<file path="src/rtl/uart_tx_arbiter_pkg.sv">
// Shared types and constants for the UART TX source arbiter.
package uart_tx_arbiter_pkg;

  localparam int UART_TX_BAUD_PERIOD = 868;
  localparam int DEFAULT_BAUD_PERIOD = UART_TX_BAUD_PERIOD;

  typedef enum logic [1:0] {
    ST_ACTIVE      = 2'd0,
    ST_SWITCH_WAIT = 2'd1,
    ST_GUARD       = 2'd2
  } arb_state_e;

  // Bits needed to hold values 0..value-1; used with (limit+1) for counter widths.
  function automatic int clog2(input int value);
    int r;
    int v;
    r = 0;
    v = value - 1;
    while (v > 0) begin
      r = r + 1;
      v = v >> 1;
    end
    return r;
  endfunction

endpackage

</file>
<file path="src/rtl/uart_tx_arbiter_if.sv">
// Serial lines, source request and status flags around the TXD arbiter.
interface uart_tx_arbiter_if;
  logic uart_tx_cpu;
  logic uart_tx_ocd;
  logic debug_uart_tx_sel_ocd1_cpu0;
  logic TXD;
  logic active_sel_ocd1_cpu0;
  logic switch_pending;
  logic forced_switch;

  modport master (
    output uart_tx_cpu, uart_tx_ocd, debug_uart_tx_sel_ocd1_cpu0,
    input  TXD, active_sel_ocd1_cpu0, switch_pending, forced_switch
  );

  modport slave (
    input  uart_tx_cpu, uart_tx_ocd, debug_uart_tx_sel_ocd1_cpu0,
    output TXD, active_sel_ocd1_cpu0, switch_pending, forced_switch
  );
endinterface

</file>
<file path="src/rtl/uart_tx_arbiter_idle_detector.sv">
// Registers one UART line and flags it idle after LIMIT consecutive mark samples.
// One cycle of input latency; no backpressure.
module uart_idle_detector
  import uart_tx_arbiter_pkg::*;
#(
  parameter int LIMIT = 44
) (
  input  logic clk,
  input  logic sync_reset,
  input  logic line_i,
  output logic line_q_o,
  output logic idle_o
);

  localparam int W = clog2(LIMIT + 1);
  localparam logic [W-1:0] LIM = W'(LIMIT);

  logic         line_q;
  logic [W-1:0] cnt_q;
  logic [W-1:0] cnt_d;

  // Any space sample restarts the mark run; the count then holds at LIM.
  always_comb begin
    cnt_d = cnt_q;
    if (!line_q) begin
      cnt_d = '0;
    end else if (cnt_q != LIM) begin
      cnt_d = cnt_q + W'(1);
    end
  end

  always_ff @(posedge clk) begin
    if (sync_reset) begin
      line_q <= 1'b1;
      cnt_q  <= '0;
    end else begin
      line_q <= line_i;
      cnt_q  <= cnt_d;
    end
  end

  assign line_q_o = line_q;
  assign idle_o   = (cnt_q == LIM);

endmodule

</file>
<file path="src/rtl/uart_tx_arbiter.sv">
// Frame-safe TXD source arbiter: switches between CPU and OCD UARTs only across idle gaps.
// Source to TXD is 2 cycles outside GUARD; no backpressure, the request is a level.
module uart_tx_arbiter
  import uart_tx_arbiter_pkg::*;
#(
  parameter int   BAUD_PERIOD  = DEFAULT_BAUD_PERIOD,
  parameter int   IDLE_BITS    = 11,
  parameter int   GUARD_BITS   = 1,
  parameter int   TIMEOUT_BITS = 110,
  parameter logic RESET_SEL    = 1'b1
) (
  input logic               clk,
  input logic               sync_reset,
  uart_tx_arbiter_if.slave  bus
);

  localparam int IDLE_LIM  = BAUD_PERIOD * IDLE_BITS;
  localparam int GUARD_LIM = BAUD_PERIOD * GUARD_BITS;
  localparam int TO_LIM    = BAUD_PERIOD * TIMEOUT_BITS;
  localparam int GW        = clog2(GUARD_LIM + 1);
  localparam int TW        = clog2(TO_LIM + 1);
  localparam logic [GW-1:0] GUARD_LAST = GW'(GUARD_LIM - 1);
  localparam logic [TW-1:0] TO_MAX     = TW'(TO_LIM);

  logic cpu_q, ocd_q, cpu_idle, ocd_idle;

  uart_idle_detector #(.LIMIT(IDLE_LIM)) u_idle_cpu (
    .clk        (clk),
    .sync_reset (sync_reset),
    .line_i     (bus.uart_tx_cpu),
    .line_q_o   (cpu_q),
    .idle_o     (cpu_idle)
  );

  uart_idle_detector #(.LIMIT(IDLE_LIM)) u_idle_ocd (
    .clk        (clk),
    .sync_reset (sync_reset),
    .line_i     (bus.uart_tx_ocd),
    .line_q_o   (ocd_q),
    .idle_o     (ocd_idle)
  );

  arb_state_e    state_q, state_d;
  logic          sel_q, sel_d;
  logic          txd_q, txd_d;
  logic          pend_q, pend_d;
  logic          forced_q, forced_d;
  logic [GW-1:0] guard_cnt_q, guard_cnt_d;
  logic [TW-1:0] to_cnt_q, to_cnt_d;

  logic req, act_line, act_idle, oth_idle;

  assign req      = bus.debug_uart_tx_sel_ocd1_cpu0;
  assign act_line = sel_q ? ocd_q : cpu_q;
  assign act_idle = sel_q ? ocd_idle : cpu_idle;
  assign oth_idle = sel_q ? cpu_idle : ocd_idle;

  always_comb begin
    state_d     = state_q;
    sel_d       = sel_q;
    txd_d       = act_line;
    forced_d    = 1'b0;
    guard_cnt_d = guard_cnt_q;
    to_cnt_d    = to_cnt_q;
    unique case (state_q)
      ST_ACTIVE: begin
        if (req != sel_q) begin
          state_d  = ST_SWITCH_WAIT;
          to_cnt_d = '0;
        end
      end
      ST_SWITCH_WAIT: begin
        if (to_cnt_q != TO_MAX) to_cnt_d = to_cnt_q + TW'(1);
        if (req == sel_q) begin
          state_d = ST_ACTIVE;
        end else if (oth_idle && (act_idle || (to_cnt_q == TO_MAX))) begin
          // Incoming line must be idle either way; forced only if the old line never quietened.
          state_d     = ST_GUARD;
          sel_d       = ~sel_q;
          txd_d       = 1'b1;
          guard_cnt_d = '0;
          forced_d    = !act_idle;
        end
      end
      ST_GUARD: begin
        txd_d = 1'b1;
        if (guard_cnt_q == GUARD_LAST) begin
          // Last guard cycle loads the new source so the 2-cycle latency holds on exit.
          state_d = ST_ACTIVE;
          txd_d   = act_line;
        end else begin
          guard_cnt_d = guard_cnt_q + GW'(1);
        end
      end
      default: state_d = ST_ACTIVE;
    endcase
    pend_d = (state_d != ST_ACTIVE);
  end

  always_ff @(posedge clk) begin
    if (sync_reset) begin
      state_q     <= ST_ACTIVE;
      sel_q       <= RESET_SEL;
      txd_q       <= 1'b1;
      pend_q      <= 1'b0;
      forced_q    <= 1'b0;
      guard_cnt_q <= '0;
      to_cnt_q    <= '0;
    end else begin
      state_q     <= state_d;
      sel_q       <= sel_d;
      txd_q       <= txd_d;
      pend_q      <= pend_d;
      forced_q    <= forced_d;
      guard_cnt_q <= guard_cnt_d;
      to_cnt_q    <= to_cnt_d;
    end
  end

  assign bus.TXD                  = txd_q;
  assign bus.active_sel_ocd1_cpu0 = sel_q;
  assign bus.switch_pending       = pend_q;
  assign bus.forced_switch        = forced_q;

endmodule

</file>
<file path="src/flat_wrapper.sv">
// flat-port wrapper written by rule: the top's interface ports become plain ports
module uart_tx_arbiter_flat import uart_tx_arbiter_pkg::*;
#(
  parameter int   BAUD_PERIOD  = DEFAULT_BAUD_PERIOD,
  parameter int   IDLE_BITS    = 11,
  parameter int   GUARD_BITS   = 1,
  parameter int   TIMEOUT_BITS = 110,
  parameter logic RESET_SEL    = 1'b1
)
  (clk, sync_reset, bus_uart_tx_cpu, bus_uart_tx_ocd, bus_debug_uart_tx_sel_ocd1_cpu0, bus_TXD, bus_active_sel_ocd1_cpu0, bus_switch_pending, bus_forced_switch);
  uart_tx_arbiter_if bus_i ();
  input logic clk;
  input logic sync_reset;
  input wire logic [$bits(bus_i.uart_tx_cpu)-1:0] bus_uart_tx_cpu;
  input wire logic [$bits(bus_i.uart_tx_ocd)-1:0] bus_uart_tx_ocd;
  input wire logic [$bits(bus_i.debug_uart_tx_sel_ocd1_cpu0)-1:0] bus_debug_uart_tx_sel_ocd1_cpu0;
  output wire logic [$bits(bus_i.TXD)-1:0] bus_TXD;
  output wire logic [$bits(bus_i.active_sel_ocd1_cpu0)-1:0] bus_active_sel_ocd1_cpu0;
  output wire logic [$bits(bus_i.switch_pending)-1:0] bus_switch_pending;
  output wire logic [$bits(bus_i.forced_switch)-1:0] bus_forced_switch;
  assign bus_i.uart_tx_cpu = bus_uart_tx_cpu;
  assign bus_i.uart_tx_ocd = bus_uart_tx_ocd;
  assign bus_i.debug_uart_tx_sel_ocd1_cpu0 = bus_debug_uart_tx_sel_ocd1_cpu0;
  assign bus_TXD = bus_i.TXD;
  assign bus_active_sel_ocd1_cpu0 = bus_i.active_sel_ocd1_cpu0;
  assign bus_switch_pending = bus_i.switch_pending;
  assign bus_forced_switch = bus_i.forced_switch;
  uart_tx_arbiter #(.BAUD_PERIOD(BAUD_PERIOD), .IDLE_BITS(IDLE_BITS), .GUARD_BITS(GUARD_BITS), .TIMEOUT_BITS(TIMEOUT_BITS), .RESET_SEL(RESET_SEL)) u_core (.clk(clk), .sync_reset(sync_reset), .bus(bus_i));
endmodule
</file>
<file path="config.mk">
export PLATFORM = asap7
export DESIGN_NAME = uart_tx_arbiter_flat
export DESIGN_NICKNAME = d
export VERILOG_FILES = /design/src/rtl/uart_tx_arbiter_pkg.sv /design/src/rtl/uart_tx_arbiter_if.sv /design/src/rtl/uart_tx_arbiter_idle_detector.sv /design/src/rtl/uart_tx_arbiter.sv /design/src/flat_wrapper.sv
export SDC_FILE = /design/constraint.sdc
export NUM_CORES = 1
export LEC_CHECK = 0
export BUFFER_PORTS_ARGS = -buffer_cell BUFx2_ASAP7_75t_R
export CAP_MARGIN = 20
export CORE_ASPECT_RATIO = 2
export CORE_MARGIN = 1
export CORE_UTILIZATION = 36
export CORNER = WC
export CTS_CLUSTER_SIZE = 25
export DETAILED_ROUTE_END_ITERATION = 6
export PLACE_DENSITY = 0.64
export SLEW_MARGIN = 40
export SYNTH_ARGS = -nofsm -noshare
export SYNTH_HDL_FRONTEND = slang
export SYNTH_HIERARCHICAL = 1
export SYNTH_MINIMUM_KEEP_SIZE = 0
export SYNTH_SLANG_ARGS = --single-unit
</file>
<file path="constraint.sdc">
# times in ps, capacitances in fF
create_clock -name clk -period 1020 [get_ports clk]
set_clock_uncertainty 10 [all_clocks]
set_input_delay 0 -clock clk [delete_from_list [all_inputs] [get_ports clk]]
set_output_delay 0 -clock clk [all_outputs]
set_load 1 [all_outputs]
</file>
# Yosys cells after proc, flatten, opt, wreduce, memory -nomap -nowiden
# Cells that the tools add are included.
# Widths: inputs -> output; s select.
# classes
bitwise,6
eq_ne,16
n_addsub,4
n_mux,19
reduce_logical,13
# ops
cell,n
$mux 17,2
$pmux 17 s2,1
$mux 10,3
$add 14x1->14 const B,2
$eq 14x14->1 const B,2
$ne 14x14->1 const B,2
$pmux 10 s2,1
$add 17x1->17 const B,1
$eq 17x17->1 const B,1
$ne 17x17->1 const B,1
$add 10x1->10 const B,1
$eq 10x10->1 const B,1
$mux 2,4
$mux 1,6
$ne 2x1->1 const B,3
$not 1->1,6
$pmux 2 s3,1
$reduce_and 3->1,2
$reduce_bool 2->1,3
$ne 2x2->1 const B,2
$reduce_and 4->1,1
$reduce_or 2->1,2
$reduce_or 4->1,1
$eq 2x1->1 const B,1
other kinds (8),8
# word_totals
reg_bits,63
out_inout_bits,4
input_bits,5
wordCells,69

# Depth between registers and ports, before layout
# Gate-level depths: netlist of the first run.
# logic_depth
word_depth,8
ltp_mapped,10
mapped_depth_nobuf,8

# By module
# The synthesis of the first run kept the hierarchy.
# by_module_without_submodules
mod,cells_per_inst,seq_area_each_um2,area_each_um2,instances
uart_tx_arbiter,209,9.623,27.104,1
uart_idle_detector,70,4.374,9.739,2

# Worst setup path after synthesis of the first run
# OpenSTA, ideal clock, no wires.
# synth_timing
path_kind,register to register
from,reg u_core.u_idle_cpu.cnt_q[2]
to,reg u_core.guard_cnt_q[2]
n_path_buf,2
path_stages_with_launch,11
slack_ps,481.8
setup_ps,7.9
synth_period_minus_slack_ps,538.2
arrival_time_ps,520.3
required_time_ps,1002.1
cell_sequence,DFFHQNx1 -> NOR2x1 -> AND5x1 -> AND5x1 -> INVx1 -> OA21x2 -> OR2x4 -> OA211x2 -> BUFx6f -> OA211x2 -> BUFx6f
# synth_via
elab_chain_len,6
elab_cells_between_ends,7
cone_classes,2 x eq/ne; 2 x mux; 3 x reduce/logical
# synth_rtl
element,line,rtl
from (decl),uart_tx_arbiter_idle_detector.sv:19,logic [W-1:0] cnt_q;
from (signal assigned),uart_tx_arbiter_idle_detector.sv:38,cnt_q <= cnt_d;
$eq 14x14->1 (*),uart_tx_arbiter_idle_detector.sv:43,assign idle_o = (cnt_q == LIM);
via u_core.cpu_idle,uart_tx_arbiter.sv:25,"logic cpu_q, ocd_q, cpu_idle, ocd_idle;"
$mux 1,uart_tx_arbiter.sv:55,assign act_idle = sel_q ? ocd_idle : cpu_idle;
$logic_or 1x1->1,uart_tx_arbiter.sv:76,end else if (oth_idle && (act_idle || (to_cnt_q == TO_MAX))) begin
$logic_and 1x1->1 (*),uart_tx_arbiter.sv:76,
$ne 2x1->1 (no source line) (*),n/a,
$reduce_and 4->1 (no source line) (*),n/a,
to (signal assigned),uart_tx_arbiter.sv:115,guard_cnt_q <= guard_cnt_d;
to (decl),uart_tx_arbiter.sv:48,"logic [GW-1:0] guard_cnt_q, guard_cnt_d;"
# The timed path passes the listed nets; every way through them passes the cells marked *.
# A chain may end at the register's enable or synchronous reset.

# Worst setup path after layout of the first run
# layout_timing
from,reg u_core.u_idle_ocd.cnt_q[2]
to,reg u_core.guard_cnt_q[3]
# layout_via
elab_chain_len,6
elab_cells_between_ends,7
cone_classes,2 x eq/ne; 2 x mux; 3 x reduce/logical
# layout_rtl
element,line
from (decl),uart_tx_arbiter_idle_detector.sv:19
from (signal assigned),uart_tx_arbiter_idle_detector.sv:38
$eq 14x14->1 (*),uart_tx_arbiter_idle_detector.sv:43
via u_core.ocd_idle,uart_tx_arbiter.sv:25
$mux 1,uart_tx_arbiter.sv:55
$logic_or 1x1->1,uart_tx_arbiter.sv:76
$logic_and 1x1->1 (*),uart_tx_arbiter.sv:76
$ne 2x1->1 (no source line) (*),n/a
$reduce_and 4->1 (no source line) (*),n/a
# Marks and branches as above.

==> flow_summary.rst, run 1 <==
.. list-table::
   :header-rows: 1

   * - Metric
     - Value
   * - Area delta synth->final
     - 11.2%
   * - TritonCTS clock tree
     - done
   * - Kind of end point of the critical path
     - flip-flop
   * - Hold Crit Depth
     - 5
   * - Wl on M2
     - 264 µm
   * - Routability congestion estimate from global placement
     - 0.510
   * - Placed wire-length estimate after detailed placement
     - 552 µm
   * - DR pass1 iterations
     - 3
   * - Ratio of cells with drive above 1 in the final layout
     - 31.9%
   * - Post-route total power
     - 0.127 mW
   * - CP startpoint kind
     - flip-flop
   * - Initial detailed-routing violation count
     - 84
   * - DR vias/cell
     - 6.19
   * - Leading register cell type out of synthesis
     - DFFHQNx1_ASAP7_75t_R
   * - Total DRC errors in the routed layout
     - 0
   * - Yosys reg bits
     - 63
   * - Sequential area share after synthesis
     - 39.4%
   * - Number of rows created at floorplan
     - 59
   * - Simple logic cell fraction of the synthesized area
     - 33.6%
   * - Number of distinct library cell variants in the gate-level netlist after synthesis
     - 34
   * - Reg-to-reg startpoint
     - u_core/u_idle_ocd/cnt_q[2]
   * - RSZ-0062 raised after global routing
     - no
   * - Number of maximum-capacitance violations
     - 0
   * - Max Slew Vio Count
     - 0
   * - Clock latency of the later-clocked register in the worst-skew pair
     - 93 ps
   * - Overall die area
     - 182 µm²
   * - Pleak
     - 628 nW
   * - Pwr Density
     - 2440 nW/µm²
   * - Biggest fanout along the worst timing path
     - 12
   * - Post-CTS Resized
     - 0
   * - Smallest setup slack after layout
     - 487 ps
   * - Async set-reset flop share out of synthesis
     - 0%
   * - Post-CTS repair timing setup buffer count
     - 0
   * - Path category of the worst min-delay check
     - in2reg
   * - Die Y-Extent
     - 18.1 µm
   * - Net Count, Synth
     - 354
   * - Gate count of the mapped netlist
     - 349
   * - Library cell used as clock root buffer
     - BUFx4_ASAP7_75t_R
   * - Post-Synthesis Cell Area
     - 46.6 µm²
   * - Final-stage net count
     - 360
   * - Final routed wirelength across all metal layers
     - 774 µm
   * - Worst R2R End
     - u_core/guard_cnt_q[3]
   * - Final setup vio count
     - 0
   * - Vias in the first global route
     - 3024
   * - Depth of the most critical reg-to-reg path
     - 8
   * - Max transition margin
     - 51.1%
   * - Maximum number of pins on one net before global-route repair
     - 17
   * - Internal reg-to-reg setup slack
     - 487 ps
   * - # diodes
     - 0
   * - Grt ovf
     - 0
   * - Detailed-route via count
     - 2961
   * - Core region area
     - 127 µm²
   * - Worst min-delay path endpoint
     - u_core/u_idle_ocd/line_q_o
   * - Number of inserted filler cells in the final layout
     - 630
   * - Wire length on M4
     - 32 µm
   * - Warnings from Yosys
     - 35
   * - WS Path Type
     - reg2reg
   * - # clock sinks
     - 63
   * - Post-synthesis average cell area
     - 0.133 µm²
   * - Initial cell density of the core
     - 36.6%
   * - Global routing usage summed across all routing layers
     - 5.64%
   * - Final Critical Period
     - 533 ps
   * - Pre-CTS WS
     - 495 ps
   * - Final TNS setup
     - 0 ps
   * - Post-synthesis share of cell area spent on full adders, half adders and majority gates
     - 0%
   * - Slowest cell on the critical path
     - DFFHQNx1_ASAP7_75t_R
   * - CTS HTree Levels
     - 3
   * - Global-route wire length before repair
     - 1.31 mm
   * - Complex-gate fraction of the synthesized area
     - 14.2%
   * - Clock transition at path regs
     - 39 ps
   * - Delay of the slowest cell on the worst path
     - 106 ps
   * - Worst path arrival time
     - 609 ps
   * - Largest family of logic cells by synthesized area
     - simple AND/OR/NAND/NOR gates
   * - Horiz. Die Dim
     - 10.0 µm
   * - Final period util
     - 52.3%
   * - Area of the multi-input gates
     - 24.5 µm²
   * - Critical Path RT
     - 1096 ps
   * - Worst hold path startpoint
     - bus_uart_tx_ocd
   * - Clock buffer count from CTS
     - 9
   * - Slew of the pin with the lowest slew margin
     - 156 ps
   * - Clock Tree Buf Depth
     - 2
   * - Max rail drop VDD
     - 1120 µV
   * - Cell-by-cell listing of the critical path
     - NOR2x1 > AND5x1 > AND5x1 > NAND2x1 > OA21x2 > OR2x4 > OA211x2 > OA211x2
   * - Total area of sequential cells
     - 18.4 µm²
   * - Maximum clock frequency
     - 1880 MHz
   * - Number of top-level design ports
     - 9
   * - Fin. Hold Viols
     - 0
   * - Detailed-route wire length per cell
     - 1.62 µm
   * - Remaining antenna violation count after routing
     - 0
   * - DR WL M3
     - 451 µm
   * - Run status
     - finished, final reports clean
   * - Quantity of I/O buffers inserted on ports
     - 8
   * - Synthesized-area fraction occupied by xor and xnor cells
     - 4.85%
-- critical path: cells and delay by family, from the launching register on --
family	cells	cell delay [ps]
AOI/OAI and AO/OA	3	168
DFF	1	106
and+or+nand+nor	5	241
-- cells in the mapped netlist (5+ instances only) --
cell	count	area share (%)
OR5x1_ASAP7_75t_R	12	3.0
OA21x2_ASAP7_75t_R	8	1.8
OAI21x1_ASAP7_75t_R	24	6.0
BUFx6f_ASAP7_75t_R	7	2.2
DFFHQNx1_ASAP7_75t_R	63	39
NAND2x1_ASAP7_75t_R	30	5.6
AO21x1_ASAP7_75t_R	5	0.94
BUFx3_ASAP7_75t_R	8	1.5
XOR2x2_ASAP7_75t_R	11	3.8
BUFx2_ASAP7_75t_R	9	1.4
AND2x2_ASAP7_75t_R	18	3.4
NOR2x1_ASAP7_75t_R	11	2.1
AND3x1_ASAP7_75t_R	27	5.1
INVx1_ASAP7_75t_R	26	2.4
OR3x1_ASAP7_75t_R	20	3.8
OR2x2_ASAP7_75t_R	14	2.6
OR4x1_ASAP7_75t_R	12	2.6
OA211x2_ASAP7_75t_R	12	3.0
-- routing by layer --
layer  vias to the layer above  share of wire [%]  GRT usage (%)
M7                           -                  0              0
M6                           0                  0              0
M5                           0                3.2           2.66
M4                          18                4.1           1.43
M3                          92                 58           13.5
M2                        1625                 34           9.55
M1                        1226                  -              -
-- worst max path at each step --
| stage | start | end |
|---|---|---|
| after floorplan | u_core/u_idle_cpu/cnt_q[2] | u_core/guard_cnt_q[2] |
| after global placement | u_core/u_idle_cpu/cnt_q[2] | u_core/guard_cnt_q[7] |
| after detailed placement | u_core/u_idle_cpu/cnt_q[2] | u_core/guard_cnt_q[5] |
| after CTS | u_core/u_idle_ocd/cnt_q[2] | u_core/guard_cnt_q[3] |
| after global routing | u_core/u_idle_ocd/cnt_q[2] | u_core/guard_cnt_q[3] |
| final | u_core/u_idle_ocd/cnt_q[2] | u_core/guard_cnt_q[3] |
-- stage by stage --
stage	instances	utilization, %	area [µm²]	hold WS (ps)
after global routing	478	40.7	51.8	0.795
final	478	40.7	51.8	6.75
after detailed placement	450	37.7	48.1	31.8
after global placement	450	37.7	48.1	31.4
after CTS	478	40.7	51.8	2.81
after floorplan	349	-	46.6	6.36
-- registers in the layout, indices dropped and copies added (netlist names), 2 cells and up --
| signal | flops |
|---|---|
| u_core/guard_cnt_q | 10 |
| u_core/state_q | 2 |
| u_core/u_idle_ocd/cnt_q | 14 |
| u_core/u_idle_cpu/cnt_q | 14 |
| u_core/to_cnt_q | 17 |
-- what timing repair did --
action,CTS,global route
endpoints found under the hold margin,10,0
endpoints found under the setup margin,0,0
hold buffers,12,0
-- cell type report --
type / count / share of cell area, %
Multi-Input combinational cell: 235 / 47.4
Sequential cell: 63 / 35.5
Tap cell: 118 / 6.64
Clock buffer: 12 / 4.31
Timing Repair Buffer: 20 / 2.82
Inverter: 26 / 2.20
Clock inverter: 4 / 1.21
-- cell families (layout without fill, tap and decap cells) --
kind of cell | Yosys count | count (layout)
and+or+nand+nor | 165 | 165
DFF | 63 | 63
AOI/OAI and AO/OA | 56 | 56
buffers and inverters | 51 | 62
xor gates and xnor gates | 14 | 14
-- power by group --
group	total, mW	switching, mW	leakage, nW	internal, mW
Sequential	0.0590	0.000971	163	0.0579
Clock	0.0622	0.0245	51.8	0.0376
Combinational	0.00530	0.00253	414	0.00236
Total	0.127	0.0280	628	0.0978
-- placed cells by master (no fill, tap or decap), types with 2 or more instances in the layout --
cell type	instances
AND2x2_ASAP7_75t_R	18
AND3x1_ASAP7_75t_R	27
AND3x2_ASAP7_75t_R	2
AND4x1_ASAP7_75t_R	4
AND5x1_ASAP7_75t_R	4
AO211x2_ASAP7_75t_R	2
AO21x1_ASAP7_75t_R	5
AOI21x1_ASAP7_75t_R	4
BUFx2_ASAP7_75t_R	20
BUFx24_ASAP7_75t_R	3
BUFx4_ASAP7_75t_R	9
DFFHQNx1_ASAP7_75t_R	63
INVx1_ASAP7_75t_R	26
INVx6_ASAP7_75t_R	2
NAND2x1_ASAP7_75t_R	30
NOR2x1_ASAP7_75t_R	11
NOR3x1_ASAP7_75t_R	2
OA211x2_ASAP7_75t_R	12
OA21x2_ASAP7_75t_R	8
OAI21x1_ASAP7_75t_R	24
OR2x2_ASAP7_75t_R	14
OR3x1_ASAP7_75t_R	20
OR4x1_ASAP7_75t_R	12
OR4x2_ASAP7_75t_R	3
OR5x1_ASAP7_75t_R	12
OR5x2_ASAP7_75t_R	2
XNOR2x2_ASAP7_75t_R	2
XOR2x2_ASAP7_75t_R	11
Note: power is estimated with default switching activity, not from simulation.
==> run 2, diff against run 1 <==
==> constraint.sdc (replaced) <==
# times in ps, capacitances in fF
create_clock -name clk -period 510 [get_ports clk]
set_clock_uncertainty 10 [all_clocks]
set_input_delay 0 -clock clk [delete_from_list [all_inputs] [get_ports clk]]
set_output_delay 0 -clock clk [all_outputs]
set_load 1 [all_outputs]
==> flow_summary.rst, run 2 (synthesized netlist as in run 1, its figures left out) <==
.. list-table::
   :header-rows: 1

   * - Metric
     - Value
   * - Final Critical Period
     - 487 ps
   * - Final period util
     - 95.5%
   * - Maximum clock frequency
     - 2050 MHz
   * - WS Path Type
     - reg2reg
   * - Die Y-Extent
     - 18.1 µm
   * - Global-route wire length before repair
     - 1.31 mm
   * - Leading cell types in the layout, fill and taps excluded
     - DFFHQNx1_ASAP7_75t_R (63), BUFx2_ASAP7_75t_R (48), NAND2x1_ASAP7_75t_R (30), AND3x1_ASAP7_75t_R (27), INVx1_ASAP7_75t_R (26)
   * - Max transition margin
     - 51.1%
   * - # clock sinks
     - 63
   * - Cell area after placement
     - 50.3 µm²
   * - Clock latency of the later-clocked register in the worst-skew pair
     - 91 ps
   * - Run status
     - finished, final reports clean
   * - Kind of end point of the critical path
     - flip-flop
   * - Placed wire-length estimate after detailed placement
     - 560 µm
   * - Quantity of I/O buffers inserted on ports
     - 8
   * - Grt ovf
     - 0
   * - Largest register FFs
     - 17
   * - Fraction of the core area covered by cells at the end of the flow
     - 41.8%
   * - Final TNS setup
     - 0 ps
   * - Routability congestion estimate from global placement
     - 0.543
   * - Portion of total power attributed to the clock network
     - 44.2%
   * - Post-CTS repair timing setup buffer count
     - 0
   * - Number of maximum-capacitance violations
     - 0
   * - Clock Tree Buf Depth
     - 2
   * - TritonCTS clock tree
     - done
   * - Biggest fanout along the worst timing path
     - 12
   * - Largest regs
     - u_core/to_cnt_q (17), u_core/u_idle_cpu/cnt_q (14), u_core/u_idle_ocd/cnt_q (14)
   * - CP startpoint kind
     - flip-flop
   * - Number of rows created at floorplan
     - 59
   * - Pwr Density
     - 4340 nW/µm²
   * - Detailed-route wire length per cell
     - 1.53 µm
   * - Proportion of total power due to net switching
     - 20.7%
   * - CTS Hold Buffers Added
     - 11
   * - Most Frequent Cell on Critical Path
     - OA211x2_ASAP7_75t_R
   * - DR vias/cell
     - 6.11
   * - Worst path arrival time
     - 562 ps
   * - Initial detailed-routing violation count
     - 52
   * - Slew of the pin with the lowest slew margin
     - 157 ps
   * - Fin. Hold Viols
     - 0
   * - Tightest hold margin
     - 4.00 ps
   * - Summed area of non-filler cells in the final layout
     - 53.2 µm²
   * - Library cell used as clock root buffer
     - BUFx4_ASAP7_75t_R
   * - Global routing usage summed across all routing layers
     - 5.58%
   * - Critical Path RT
     - 585 ps
   * - Top register by number of flip-flops
     - u_core/to_cnt_q
   * - Logic gate share of total power
     - 4.7%
   * - Pleak
     - 658 nW
   * - RSZ-0062 raised after global routing
     - no
   * - Wl on M2
     - 280 µm
   * - DR pass1 iterations
     - 2
   * - Initial cell density of the core
     - 36.6%
   * - Clock transition at path regs
     - 32 ps
   * - Final setup vio count
     - 0
   * - Max rail drop VDD
     - 1250 µV
   * - Detailed-route via count
     - 3079
   * - Max Slew Vio Count
     - 0
   * - Relative contribution of sequential cells to total power
     - 51.0%
   * - Top sig layer
     - M5
   * - Cell-by-cell listing of the critical path
     - NOR2x1 > AND5x1 > AND5x2 > INVx1 > OR4x2 > OA211x2 > OA211x2
   * - Switching power
     - 0.0477 mW
   * - Clock buffer count from CTS
     - 9
   * - Smallest setup slack after layout
     - 23.2 ps
   * - Final routed wirelength across all metal layers
     - 770 µm
   * - CTS HTree Levels
     - 3
   * - Overall die area
     - 182 µm²
   * - Internal power contribution
     - 0.183 mW
   * - Total DRC errors in the routed layout
     - 0
   * - Remaining antenna violation count after routing
     - 0
   * - Delay of the slowest cell on the worst path
     - 87 ps
   * - DR WL M3
     - 440 µm
   * - Most frequent standard cell in the layout excluding fill and tap cells
     - DFFHQNx1_ASAP7_75t_R
   * - Horiz. Die Dim
     - 10.0 µm
   * - Core region area
     - 127 µm²
   * - Wire length on M4
     - 29 µm
   * - Maximum number of pins on one net before global-route repair
     - 17
   * - Pre-CTS WS
     - 23.4 ps
   * - Post-CTS Resized
     - 0
   * - Final-stage net count
     - 386
   * - Vias in the first global route
     - 3035
   * - Slowest cell on the critical path
     - DFFHQNx1_ASAP7_75t_R
   * - # diodes
     - 0
   * - Area delta synth->final
     - 14.2%
   * - Ratio of cells with drive above 1 in the final layout
     - 36.8%
   * - Number of top-level design ports
     - 9
   * - Path category of the worst min-delay check
     - in2reg
==> run 2: cell types whose count changed in the layout (fill, tap and decap cells not counted), moves of 2 or more <==
cell,delta
BUFx2_ASAP7_75t_R,+28
INVx6_ASAP7_75t_R,-2
BUFx24_ASAP7_75t_R,-2
BUFx4f_ASAP7_75t_R,+2
BUFx10_ASAP7_75t_R,+2
==> run 2: per-layer routing <==
metal	vias up	track usage, %
M1	1279	-
M2	1703	10.3
M3	79	12.8
M4	18	1.50
M5	0	2.34
M6	0	0
M7	-	0
==> run 2: metrics by stage <==
| stage | total power, mW | std cells |
|---|---|---|
| after CTS | 0.232 | 504 |
| final | 0.231 | 504 |
| after global placement | 0.132 | 477 |
| after detailed placement | 0.132 | 477 |
| after floorplan | 0.130 | 349 |
| after global routing | 0.237 | 504 |
==> run 2: power groups by stage <==
| stage | logic (mW) | clock network [mW] | registers [mW] |
|---|---|---|---|
| global placement | 0.00982 | 0 | 0.122 |
| detailed placement | 0.00985 | 0 | 0.122 |
| CTS | 0.0110 | 0.103 | 0.118 |
| floorplan | 0.00830 | 0 | 0.122 |
| finish | 0.0110 | 0.102 | 0.118 |
| global route | 0.0116 | 0.107 | 0.118 |
==> run 2: critical path: cells and delay by family (launching register included) <==
kind                   cells  cell delay (ps)
buffers and inverters      1               18
AO/OA/AOI/OAI              2              144
AND/OR/NAND/NOR            4              222
flip-flops                 1               87
==> run 2: worst paths after layout <==
kind | slack, ps | cells after the start | to | start
min reg2reg | 91 | 2 | u_core/guard_cnt_q[6] | u_core/guard_cnt_q[6]
max | 23 | 7 | u_core/guard_cnt_q[2] | u_core/u_idle_ocd/cnt_q[2]
max reg2reg | 23 | 7 | u_core/guard_cnt_q[2] | u_core/u_idle_ocd/cnt_q[2]
min | 4 | 5 | u_core/bus.forced_switch | bus_debug_uart_tx_sel_ocd1_cpu0
==> run 2: final cells by class <==
| cell class | instances | area [µm²] |
|---|---|---|
| Fill cell | 658 | 74.1 |
| Multi-Input combinational cell | 235 | 24.8 |
| Sequential cell | 63 | 18.4 |
| Tap cell | 118 | 3.44 |
| Timing Repair Buffer | 46 | 3.35 |
| Clock buffer | 16 | 2.14 |
| Inverter | 26 | 1.14 |
==> run 3, diff against run 2 <==
--- a/config.mk
+++ b/config.mk
@@ -14,6 +14,7 @@
 export CTS_CLUSTER_SIZE = 25
 export DETAILED_ROUTE_END_ITERATION = 6
 export PLACE_DENSITY = 0.64
+export SETUP_SLACK_MARGIN = 30.0
 export SLEW_MARGIN = 40
 export SYNTH_ARGS = -nofsm -noshare
 export SYNTH_HDL_FRONTEND = slang
==> flow_summary.rst, run 3 (synthesized netlist as in run 1, its figures left out) <==
.. list-table::
   :header-rows: 1

   * - Metric
     - Value
   * - Final-stage net count
     - 393
   * - Number of buffers and inverters on the critical path
     - 1
   * - Number of maximum-capacitance violations
     - 0
   * - Pre-CTS WS
     - 12.7 ps
   * - Kind of end point of the critical path
     - flip-flop
   * - Summed area of non-filler cells in the final layout
     - 53.6 µm²
   * - Smallest setup slack after layout
     - 30.5 ps
   * - Routability congestion estimate from global placement
     - 0.515
   * - Vias in the first global route
     - 3063
   * - # diodes
     - 0
   * - Max rail drop VDD
     - 1130 µV
   * - Depth of the most critical reg-to-reg path
     - 8
   * - Global routing usage summed across all routing layers
     - 5.68%
   * - Largest register FFs
     - 17
   * - Run status
     - finished, final reports clean
   * - Horiz. Die Dim
     - 10.0 µm
   * - Final setup vio count
     - 0
   * - Ratio of cells with drive above 1 in the final layout
     - 38.4%
   * - Core region area
     - 127 µm²
   * - Critical Path RT
     - 569 ps
   * - Maximum clock frequency
     - 2090 MHz
   * - Number of inserted filler cells in the final layout
     - 637
   * - Biggest fanout along the worst timing path
     - 4
   * - RSZ-0062 raised after global routing
     - yes
   * - Top register by number of flip-flops
     - u_core/to_cnt_q
   * - Initial detailed-routing violation count
     - 42
   * - Global-route wire length before repair
     - 1.32 mm
   * - Pleak
     - 664 nW
   * - Max Slew Vio Count
     - 0
   * - Pwr Density
     - 4050 nW/µm²
   * - Path category of the worst min-delay check
     - in2reg
   * - Delay of the slowest cell on the worst path
     - 89 ps
   * - DR pass1 iterations
     - 3
   * - CP top delay family
     - simple AND/OR/NAND/NOR gates
   * - Switching power
     - 0.0477 mW
   * - Hold Crit Depth
     - 5
   * - Quantity of I/O buffers inserted on ports
     - 8
   * - Clock buffer count from CTS
     - 9
   * - Die Y-Extent
     - 18.1 µm
   * - Slew of the pin with the lowest slew margin
     - 158 ps
   * - Area delta synth->final
     - 15.1%
   * - Max transition margin
     - 50.8%
   * - Proportion of total power due to net switching
     - 21.9%
   * - Internal power contribution
     - 0.169 mW
   * - Leading cell types in the layout, fill and taps excluded
     - DFFHQNx1_ASAP7_75t_R (63), BUFx2_ASAP7_75t_R (53), NAND2x1_ASAP7_75t_R (30), AND3x1_ASAP7_75t_R (27), INVx1_ASAP7_75t_R (25)
   * - Fin. Hold Viols
     - 0
   * - Clock Tree Buf Depth
     - 2
   * - Final TNS setup
     - 0 ps
   * - Largest regs
     - u_core/to_cnt_q (17), u_core/u_idle_cpu/cnt_q (14), u_core/u_idle_ocd/cnt_q (14)
   * - Cell-by-cell listing of the critical path
     - NOR2x1 > AND5x1 > AND5x2 > INVx2 > OA21x2 > OR5x1 > NAND2x1 > AND4x1
   * - Placed wire-length estimate after detailed placement
     - 553 µm
   * - CTS HTree Levels
     - 3
   * - Worst path arrival time
     - 539 ps
   * - Final period util
     - 94.0%
   * - Number of rows created at floorplan
     - 59
   * - Clock latency of the later-clocked register in the worst-skew pair
     - 91 ps
   * - DR vias/cell
     - 6.02
   * - Portion of total power attributed to the clock network
     - 40.7%
   * - Most frequent standard cell in the layout excluding fill and tap cells
     - DFFHQNx1_ASAP7_75t_R
   * - Slowest cell on the critical path
     - DFFHQNx1_ASAP7_75t_R
   * - Logic gate share of total power
     - 5.1%
   * - Cell area after placement
     - 50.2 µm²
   * - Overall die area
     - 182 µm²
   * - Maximum number of pins on one net before global-route repair
     - 17
   * - Initial cell density of the core
     - 36.6%
   * - TritonCTS clock tree
     - done
   * - Final routed wirelength across all metal layers
     - 787 µm
   * - Grt ovf
     - 0
   * - # clock sinks
     - 63
   * - Final Critical Period
     - 479 ps
   * - Detailed-route via count
     - 3078
   * - Library cell used as clock root buffer
     - BUFx4_ASAP7_75t_R
   * - Crit. path cell count
     - 8
   * - Remaining antenna violation count after routing
     - 0
   * - Total DRC errors in the routed layout
     - 0
   * - Clock transition at path regs
     - 31 ps
   * - Relative contribution of sequential cells to total power
     - 54.2%
   * - WS Path Type
     - reg2reg
   * - Detailed-route wire length per cell
     - 1.54 µm
   * - CP startpoint kind
     - flip-flop
   * - Number of top-level design ports
     - 9
run 3: cell types whose count changed in the layout (fill, tap and decap cells not counted):
| cell | before | now |
|---|---|---|
| BUFx2_ASAP7_75t_R | 48 | 53 |
| AND5x1_ASAP7_75t_R | 3 | 2 |
| AND5x2_ASAP7_75t_R | 1 | 2 |
| BUFx24_ASAP7_75t_R | 1 | 0 |
| BUFx4f_ASAP7_75t_R | 2 | 3 |
| INVx1_ASAP7_75t_R | 26 | 25 |
| INVx2_ASAP7_75t_R | 0 | 1 |
| INVx3_ASAP7_75t_R | 0 | 1 |
| OA211x2_ASAP7_75t_R | 12 | 13 |
run 3: what timing repair did:
item,4_1_cts,5_1_grt
endpoints found under the setup margin,14,11
gates cloned,1,0
endpoints found under the hold margin,10,0
pin swaps,4,4
setup buffers,1,6
hold buffers,11,0
gates resized for setup,0,2
run 3: path summary, 6_finish.rpt:
check | startpoint | endpoint | slack (ps)
worst max-delay path | u_core/u_idle_cpu/cnt_q[2] | u_core/bus.forced_switch | 31
worst min-delay path | bus_debug_uart_tx_sel_ocd1_cpu0 | u_core/bus.forced_switch | 6
worst max register to register | u_core/u_idle_cpu/cnt_q[2] | u_core/bus.forced_switch | 31
worst min register to register | u_core/guard_cnt_q[6] | u_core/guard_cnt_q[6] | 90
run 3: metal layers:
| layer | share of wire [%] | routed length [µm] | global-route usage (%) |
|---|---|---|---|
| M7 | 0 | 0 | 0 |
| M2 | 36 | 280 | 10.3 |
| M3 | 57 | 451 | 13.2 |
| M4 | 4.4 | 35 | 1.70 |
| M6 | 0 | 0 | 0 |
| M5 | 2.5 | 20 | 2.25 |
run 3: per-stage QoR:
stage               util, %  cells  hold slack, ps  power [mW]
floorplan                 -    349            6.36       0.130
global placement       39.4    476            31.4       0.132
detailed placement     39.4    476            31.4       0.132
CTS                    41.6    505            1.68       0.219
global route           42.1    511            5.33       0.224
finish                 42.1    511            5.84       0.217
run 3: cell type report:
cell class / instances / area, µm² / area share, %
Multi-Input combinational cell: 236 / 25.0 / 46.7
Sequential cell: 63 / 18.4 / 34.3
Timing Repair Buffer: 52 / 3.79 / 7.07
Tap cell: 118 / 3.44 / 6.42
Clock buffer: 15 / 1.75 / 3.26
Inverter: 26 / 1.15 / 2.15
Clock inverter: 1 / 0.0729 / 0.136
run 3: power groups by stage:
| stage | clock network, mW | registers, mW | logic [mW] |
|---|---|---|---|
| 6_report | 0.0886 | 0.118 | 0.0111 |
| 5_1_grt | 0.0942 | 0.118 | 0.0117 |
| 4_1_cts | 0.0899 | 0.118 | 0.0111 |
| 3_5_place_dp | 0 | 0.122 | 0.00990 |
| 3_3_place_gp | 0 | 0.122 | 0.00983 |
| 2_1_floorplan | 0 | 0.122 | 0.00830 |
run 3: tightest hold or removal path, cell delays in order:
cell and delay [ps]:
BUFx2_ASAP7_75t_R 19, BUFx2_ASAP7_75t_R 30, XNOR2x1_ASAP7_75t_R 20, AND2x2_ASAP7_75t_R 34
AND4x1_ASAP7_75t_R 25
